## src/rtl/retire_trace_buffer_if.sv

```systemverilog
// retire_trace_buffer_if: retire-group input bus and trace drain handshake for the retire trace buffer
interface retire_trace_buffer_if #(parameter int NUM_CH = 1);
  logic [NUM_CH-1:0]      ret_valid;
  logic [32*NUM_CH-1:0]   ret_pc;
  logic [32*NUM_CH-1:0]   ret_instr;
  logic [NUM_CH-1:0]      ret_wr_en;
  logic [5*NUM_CH-1:0]    ret_wr_reg;
  logic [32*NUM_CH-1:0]   ret_wr_data;
  logic [32*NUM_CH-1:0]   ret_v0;
  logic                   trc_valid;
  logic                   trc_ready;
  logic [31:0]            trc_seq;
  logic [31:0]            trc_pc;
  logic [31:0]            trc_instr;
  logic [31:0]            trc_wr_data;
  logic                   trc_wr_en;
  logic [4:0]             trc_wr_reg;
  modport master (
    output ret_valid, ret_pc, ret_instr, ret_wr_en, ret_wr_reg, ret_wr_data, ret_v0, trc_ready,
    input  trc_valid, trc_seq, trc_pc, trc_instr, trc_wr_data, trc_wr_en, trc_wr_reg
  );
  modport slave (
    input  ret_valid, ret_pc, ret_instr, ret_wr_en, ret_wr_reg, ret_wr_data, ret_v0, trc_ready,
    output trc_valid, trc_seq, trc_pc, trc_instr, trc_wr_data, trc_wr_en, trc_wr_reg
  );
endinterface

```

## src/rtl/retire_trace_buffer.sv

```systemverilog
// retire_trace_buffer: multi-lane retire capture FIFO with sequence tags, end-of-test detect and counters.
// Optional watchdog enabled by defining TRACE_TIMEOUT_EN.
module retire_trace_buffer #(
  parameter int NUM_CH         = 1,
  parameter int DEPTH          = 16,
  parameter int TIMEOUT_CYCLES = 1024
) (
  input  logic                  clk,
  input  logic                  reset,
  retire_trace_buffer_if.slave  bus,
  output logic                  stall_req,
  output logic                  overflow,
  output logic                  done,
  output logic [31:0]           cycle_count,
  output logic [31:0]           retire_count,
  output logic                  timeout
);
  localparam int AW = $clog2(DEPTH);
  typedef struct packed {
    logic [31:0] seq;
    logic [31:0] pc;
    logic [31:0] instr;
    logic [31:0] wr_data;
    logic        wr_en;
    logic [4:0]  wr_reg;
  } entry_t;
  entry_t      mem_q [DEPTH];
  entry_t      mem_d [DEPTH];
  entry_t      head;
  logic [AW:0] wr_q, wr_d, rd_q, rd_d, free, n;
  logic [31:0] seq_q, seq_d, cyc_q, cyc_d, ret_q, ret_d, add;
  logic        ovf_q, ovf_d, done_q, done_d, stop, pop;
  // Lanes are compacted in order; a terminal lane stops the scan so younger lanes vanish silently.
  always_comb begin
    free   = (AW+1)'(DEPTH) - (wr_q - rd_q);
    mem_d  = mem_q;
    n      = '0;
    add    = '0;
    stop   = done_q;
    ovf_d  = ovf_q;
    done_d = done_q;
    for (int i = 0; i < NUM_CH; i++) begin
      if (bus.ret_valid[i] && !stop) begin
        add = add + 32'd1;
        if (n < free) begin
          mem_d[wr_q[AW-1:0] + n[AW-1:0]] = '{seq: seq_q + 32'(n), pc: bus.ret_pc[32*i +: 32],
            instr: bus.ret_instr[32*i +: 32], wr_data: bus.ret_wr_data[32*i +: 32],
            wr_en: bus.ret_wr_en[i], wr_reg: bus.ret_wr_reg[5*i +: 5]};
          n = n + (AW+1)'(1);
          if (bus.ret_instr[32*i +: 32] == 32'h0000000C && bus.ret_v0[32*i +: 32] == 32'h0000000A) begin
            stop   = 1'b1;
            done_d = 1'b1;
          end
        end else ovf_d = 1'b1;
      end
    end
  end
  always_comb begin
    pop   = bus.trc_valid && bus.trc_ready;
    wr_d  = wr_q + n;
    rd_d  = rd_q + (AW+1)'(pop);
    seq_d = seq_q + 32'(n);
    ret_d = ret_q + add;
    cyc_d = done_q ? cyc_q : cyc_q + 32'd1;
  end
  always_ff @(posedge clk) mem_q <= mem_d;
  always_ff @(posedge clk) begin
    if (reset) begin
      wr_q   <= '0;
      rd_q   <= '0;
      seq_q  <= '0;
      cyc_q  <= '0;
      ret_q  <= '0;
      ovf_q  <= 1'b0;
      done_q <= 1'b0;
    end else begin
      wr_q   <= wr_d;
      rd_q   <= rd_d;
      seq_q  <= seq_d;
      cyc_q  <= cyc_d;
      ret_q  <= ret_d;
      ovf_q  <= ovf_d;
      done_q <= done_d;
    end
  end
`ifdef TRACE_TIMEOUT_EN
  logic [31:0] wd_q, wd_d;
  logic        to_q, to_d;
  always_comb begin
    wd_d = done_q ? wd_q : (|bus.ret_valid) ? '0 : to_q ? wd_q : wd_q + 32'd1;
    to_d = to_q || (wd_d >= 32'(TIMEOUT_CYCLES));
  end
  always_ff @(posedge clk) begin
    if (reset) begin
      wd_q <= '0;
      to_q <= 1'b0;
    end else begin
      wd_q <= wd_d;
      to_q <= to_d;
    end
  end
  assign timeout = to_q;
`else
  assign timeout = TIMEOUT_CYCLES < 0;
`endif
  assign head            = mem_q[rd_q[AW-1:0]];
  assign bus.trc_valid   = wr_q != rd_q;
  assign bus.trc_seq     = bus.trc_valid ? head.seq     : '0;
  assign bus.trc_pc      = bus.trc_valid ? head.pc      : '0;
  assign bus.trc_instr   = bus.trc_valid ? head.instr   : '0;
  assign bus.trc_wr_data = bus.trc_valid ? head.wr_data : '0;
  assign bus.trc_wr_en   = bus.trc_valid ? head.wr_en   : 1'b0;
  assign bus.trc_wr_reg  = bus.trc_valid ? head.wr_reg  : '0;
  assign stall_req       = (free < (AW+1)'(NUM_CH)) || done_q || timeout;
  assign overflow        = ovf_q;
  assign done            = done_q;
  assign cycle_count     = cyc_q;
  assign retire_count    = ret_q;
endmodule

```

## src/flat_wrapper.sv

```systemverilog
// flat-port wrapper written by rule: the top's interface ports become plain ports
module retire_trace_buffer_flat 
#(
  parameter int NUM_CH         = 1,
  parameter int DEPTH          = 16,
  parameter int TIMEOUT_CYCLES = 1024
)
  (clk, reset, stall_req, overflow, done, cycle_count, retire_count, timeout, bus_ret_valid, bus_ret_pc, bus_ret_instr, bus_ret_wr_en, bus_ret_wr_reg, bus_ret_wr_data, bus_ret_v0, bus_trc_ready, bus_trc_valid, bus_trc_seq, bus_trc_pc, bus_trc_instr, bus_trc_wr_data, bus_trc_wr_en, bus_trc_wr_reg);
  retire_trace_buffer_if #(.NUM_CH(NUM_CH)) bus_i ();
  input  logic clk;
  input  logic reset;
  output logic stall_req;
  output logic overflow;
  output logic done;
  output logic [31:0] cycle_count;
  output logic [31:0] retire_count;
  output logic timeout;
  input wire logic [$bits(bus_i.ret_valid)-1:0] bus_ret_valid;
  input wire logic [$bits(bus_i.ret_pc)-1:0] bus_ret_pc;
  input wire logic [$bits(bus_i.ret_instr)-1:0] bus_ret_instr;
  input wire logic [$bits(bus_i.ret_wr_en)-1:0] bus_ret_wr_en;
  input wire logic [$bits(bus_i.ret_wr_reg)-1:0] bus_ret_wr_reg;
  input wire logic [$bits(bus_i.ret_wr_data)-1:0] bus_ret_wr_data;
  input wire logic [$bits(bus_i.ret_v0)-1:0] bus_ret_v0;
  input wire logic [$bits(bus_i.trc_ready)-1:0] bus_trc_ready;
  output wire logic [$bits(bus_i.trc_valid)-1:0] bus_trc_valid;
  output wire logic [$bits(bus_i.trc_seq)-1:0] bus_trc_seq;
  output wire logic [$bits(bus_i.trc_pc)-1:0] bus_trc_pc;
  output wire logic [$bits(bus_i.trc_instr)-1:0] bus_trc_instr;
  output wire logic [$bits(bus_i.trc_wr_data)-1:0] bus_trc_wr_data;
  output wire logic [$bits(bus_i.trc_wr_en)-1:0] bus_trc_wr_en;
  output wire logic [$bits(bus_i.trc_wr_reg)-1:0] bus_trc_wr_reg;
  assign bus_i.ret_valid = bus_ret_valid;
  assign bus_i.ret_pc = bus_ret_pc;
  assign bus_i.ret_instr = bus_ret_instr;
  assign bus_i.ret_wr_en = bus_ret_wr_en;
  assign bus_i.ret_wr_reg = bus_ret_wr_reg;
  assign bus_i.ret_wr_data = bus_ret_wr_data;
  assign bus_i.ret_v0 = bus_ret_v0;
  assign bus_i.trc_ready = bus_trc_ready;
  assign bus_trc_valid = bus_i.trc_valid;
  assign bus_trc_seq = bus_i.trc_seq;
  assign bus_trc_pc = bus_i.trc_pc;
  assign bus_trc_instr = bus_i.trc_instr;
  assign bus_trc_wr_data = bus_i.trc_wr_data;
  assign bus_trc_wr_en = bus_i.trc_wr_en;
  assign bus_trc_wr_reg = bus_i.trc_wr_reg;
  retire_trace_buffer #(.NUM_CH(NUM_CH), .DEPTH(DEPTH), .TIMEOUT_CYCLES(TIMEOUT_CYCLES)) u_core (.clk(clk), .reset(reset), .bus(bus_i), .stall_req(stall_req), .overflow(overflow), .done(done), .cycle_count(cycle_count), .retire_count(retire_count), .timeout(timeout));
endmodule
```

## config.mk

```make
export PLATFORM = ihp-sg13g2
export DESIGN_NAME = retire_trace_buffer_flat
export DESIGN_NICKNAME = d
export VERILOG_FILES = /design/src/rtl/retire_trace_buffer_if.sv /design/src/rtl/retire_trace_buffer.sv /design/src/flat_wrapper.sv
export SDC_FILE = /design/constraint.sdc
export NUM_CORES = 2
export LEC_CHECK = 0
export BUFFER_PORTS_ARGS = -buffer_cell sg13g2_buf_4
export CORE_MARGIN = 25
export CORE_UTILIZATION = 55
export CTS_CLUSTER_DIAMETER = 100
export CTS_CLUSTER_SIZE = 5
export DETAILED_ROUTE_END_ITERATION = 16
export HOLD_SLACK_MARGIN = 0.06
export PLACE_DENSITY = 0.78
export SLEW_MARGIN = 10
export SYNTH_ARGS = -nofsm -noshare
export SYNTH_HDL_FRONTEND = slang
export SYNTH_SLANG_ARGS = --single-unit
```

## constraint.sdc

```tcl
create_clock -name clk -period 1.6 [get_ports clk]
set_clock_uncertainty 0.05 [all_clocks]
set_input_delay 0.08 -clock clk [delete_from_list [all_inputs] [get_ports clk]]
set_output_delay 0.08 -clock clk [all_outputs]
set_load 0.03 [all_outputs]
```

==> metrics.yaml <==
status:
  status: "finished with violations"
  violations: "max-fanout violations, negative setup slack"
cells_and_area:
  drive_gt1_frac: 0.180
  fin_nets: 10800
  area_growth_pct: 38.2
  fin_cells: 10700
  num_antenna_cells: 0
timing:
  finalMaxSlewViolations: 0
  final.period_utilization: 1.28
  worstMarginPinSlew_ns: 0.401
  grt_setup_unrepaired: "yes"
  fmax_mhz: 489
  drv_fanout: 1
  setup_viol: 2265
  fin_ws_ns: -0.443
  holdWs_ns: 0.181
  hold_viol_final: 0
  relSlewSlack: 0.840
  period_minus_slack_ns: 2.04
critical_path:
  crit_fanout: 8
  path_cells: "buf_8 > buf_8 > buf_16 > buf_4 > buf_1 > mux4_1 > mux4_1 > and2_1 > buf_4"
  start_kind: "flip-flop"
  endpoint_kind: "primary output"
  setup.worst_path.class: "reg -> out"
  crit_family: "buffers and inverters"
  rr_worst_depth: 14
  required_ns: 1.47
  cp_slowest_cell: "mux4_1"
  cp.arrival_ns: 1.91
  path_buf_inv: 6
  critical_path.max_stage_delay_ns: 0.29
  r2r_setup_slack_ns: -0.26
  crit_cells: 9
yosys:
  synth-seq-cells: 2252
  syn_area_um2: 195000
  synth_area_per_cell_um2: 29.7
  yosys_warnings: 1
  synth_ff_type: "dfrbpq_1"
  syn-instance-count: 6541
  seq_area_frac_synth: 0.567
  yosysUniqueCellTypes: 34
power_and_ir_drop:
  p_leak_nw: 8330
  combinationalPowerShare: 0.084
  p_per_area_nw_per_um2: 669
  power.switching_mw: 31.3
  vdd_ir_drop_max_mv: 19.1
  power_frac_seq: 0.455
  p_int_mw: 148
  sw_frac_of_total: 0.174
  clockPowerShare: 0.462
clock_tree:
  cts.sinks: 2252
  clkLatencyLatePin_ns: 0.48
  root_buffer: "buf_16"
  cts_tree: "done"
  cts_buffers: 597
  cts_max_level: 7
  clkTransAtPathRegs_ns: 0.02
  cts_buffer_depth: 4
floorplanning:
  die_y_um: 645
  start_util: 0.555
  nWellTaps: 0
  num_rows: 156
  boundaryPins: 341
  dieWidth_um: 645
  core-area_um2: 350000
  dieArea_um2: 416000
drt:
  route.detailed.drc: 0
  metal2_length_um: 258000
  avgViaCountPerCell: 6.52
  drt_iter0_drc: 4532
  detail_route.wirelength_um: 459000
  first_pass_iters: 5
  vias: 69800
  wl_metal3_um: 183000
  dr_wl_metal4_um: 17800
  drtAntennaViolNets: 0
  wl_per_cell_um: 42.9
place:
  io_buffers: 339
  place.gp.congestion: 0.516
  dp_cells: 9508
  dp_hpwl_um: 271000
global_route:
  grt_pass1_vias: 70600
  grt_usage: 0.118
  antenna_found_initial: 2
  grt_pass1_wl_um: 579000
  grt_overflow: 0
  grt_max_degree: 17
worst_hold_path:
  hold_path.class: "in -> reg"
  hold_path_depth: 7
job:
  cap_violations: 0
==> routing by layer <==
metal   part of all wire  up-vias  track usage
Metal2              0.56    34800        0.293
Metal1                 -    32800            -
Metal4             0.039       27      0.00308
Metal5           0.00057        -            0
Metal3              0.40     2121        0.186
==> layout by cell type, fill, tap and decap left out, types with 4 or more instances in the layout <==
cell           Yosys  layout
nand4_1           43      43
or3_1              8       8
inv_1             34      34
nand2_1           45      43
nor3_1            21      21
nand2b_1           4       4
buf_2            133      99
dfrbpq_1        2252    2249
buf_8            141     309
mux4_1           670     670
nor3_2             4       4
xnor2_1           38      38
nand3b_1          11      11
buf_1            337     646
and2_1           147      98
xor2_1            19      19
mux2_1          2154    2154
tiehi              1    2252
nor4_1            24      24
nand3_1           30      30
nand2_2            2       4
nor2b_1           27      27
and3_1             8       8
and4_2             0       4
nor4_2             6       6
or4_1              6       6
a21oi_1           30      30
buf_4             73     349
and2_2             0      49
buf_16           114    1096
and4_1            15      11
o21ai_1           46      46
nor2_1            92      92
dlygate4sd3_1      0     209
==> power groups by stage <==
| stage | clock network, mW | logic [mW] | registers (mW) |
|---|---|---|---|
| floorplan | 0 | 8.38 | 81.6 |
| global placement | 0 | 11.8 | 81.9 |
| detailed placement | 0 | 12.0 | 82.1 |
| CTS | 82.0 | 13.3 | 81.6 |
| global route | 85.1 | 15.8 | 82.0 |
| finish | 83.0 | 15.0 | 81.8 |
==> final cells by class <==
cell class	instances	area, um^2
Inverter	34	187
Multi-Input combinational cell	3455	70900
Clock buffer	658	29800
Tie cell	2253	16400
Fill cell	10600	81500
Timing Repair Buffer	2050	41200
Sequential cell	2252	110000
Clock inverter	3	20.0
==> worst paths after layout <==
kind	endpoint	start
worst max-delay path	bus_trc_instr[2]	u_core.rd_q[0]
worst min-delay path	u_core.done	bus_ret_v0[28]
worst min register to register	u_core.overflow	u_core.overflow
worst max register to register	u_core.mem_q[200]	u_core.rd_q[2]
==> metrics by stage <==
step           worst slack [ns]  utilization  power, mW  TNS [ns]  cell area [um^2]
2_1_floorplan            0.0391            -       90.0         0            211000
3_3_place_gp             -0.220        0.623       93.7    -74.45            218000
3_5_place_dp             -0.225        0.623       94.0    -74.38            218000
4_1_cts                  -0.539        0.730        177   -436.17            256000
5_1_grt                  -0.650        0.767        183   -568.39            269000
6_report                 -0.443        0.767        180   -365.78            269000
==> registers in the layout, indices dropped and copies added (netlist names) <==
register / flops
u_core.cycle_count: 32
u_core.done: 1
u_core.mem_q: 2144
u_core.overflow: 1
u_core.rd_q: 5
u_core.retire_count: 32
u_core.seq_q: 32
u_core.wr_q: 5
==> repair_timing <==
| item | in CTS | in global routing |
|---|---|---|
| setup buffers | 39 | 300 |
| pin swaps | 37 | 41 |
| hold endpoints to repair | 1709 | 0 |
| setup endpoints to repair | 940 | 2309 |
| hold buffers | 209 | 0 |
| gates resized for setup | 397 | 795 |
==> cells by family (layout without fill, tap and decap cells) <==
family / count (synthesis) / in the layout / synth area share
mux: 2824 / 2824 / 0.332
flops: 2252 / 2252 / 0.567
buf+inv: 832 / 2745 / 0.0688
simple gates: 498 / 498 / 0.0242
compound gates: 76 / 76 / 0.00354
xor+xnor: 57 / 57 / 0.00425
other cells: 2 / 2253 / 0.0000746
==> worst min-delay path, stage by stage <==
cell and delay, ns:
buf_4 0.06, nor4_1 0.05, nand4_1 0.06, buf_2 0.13, or4_1 0.11, buf_4 0.11
a21oi_1 0.07
==> Yosys cell counts, drive strengths merged (15+ instances only) <==
library cell  number  area (um^2)
dfrbpq          2252       110000
mux2            2154        39100
buf              798        13200
mux4             670        25500
and2             147         1330
nor2              92          668
nand2             47          348
o21ai             46          417
nand4             43          468
xnor2             38          552
inv               34          185
a21oi             30          272
nand3             30          272
nor4              30          392
nor2b             28          258
nor3              25          256
xor2              19          276
and4              15          218
Note: power is estimated with default switching activity, not from simulation.
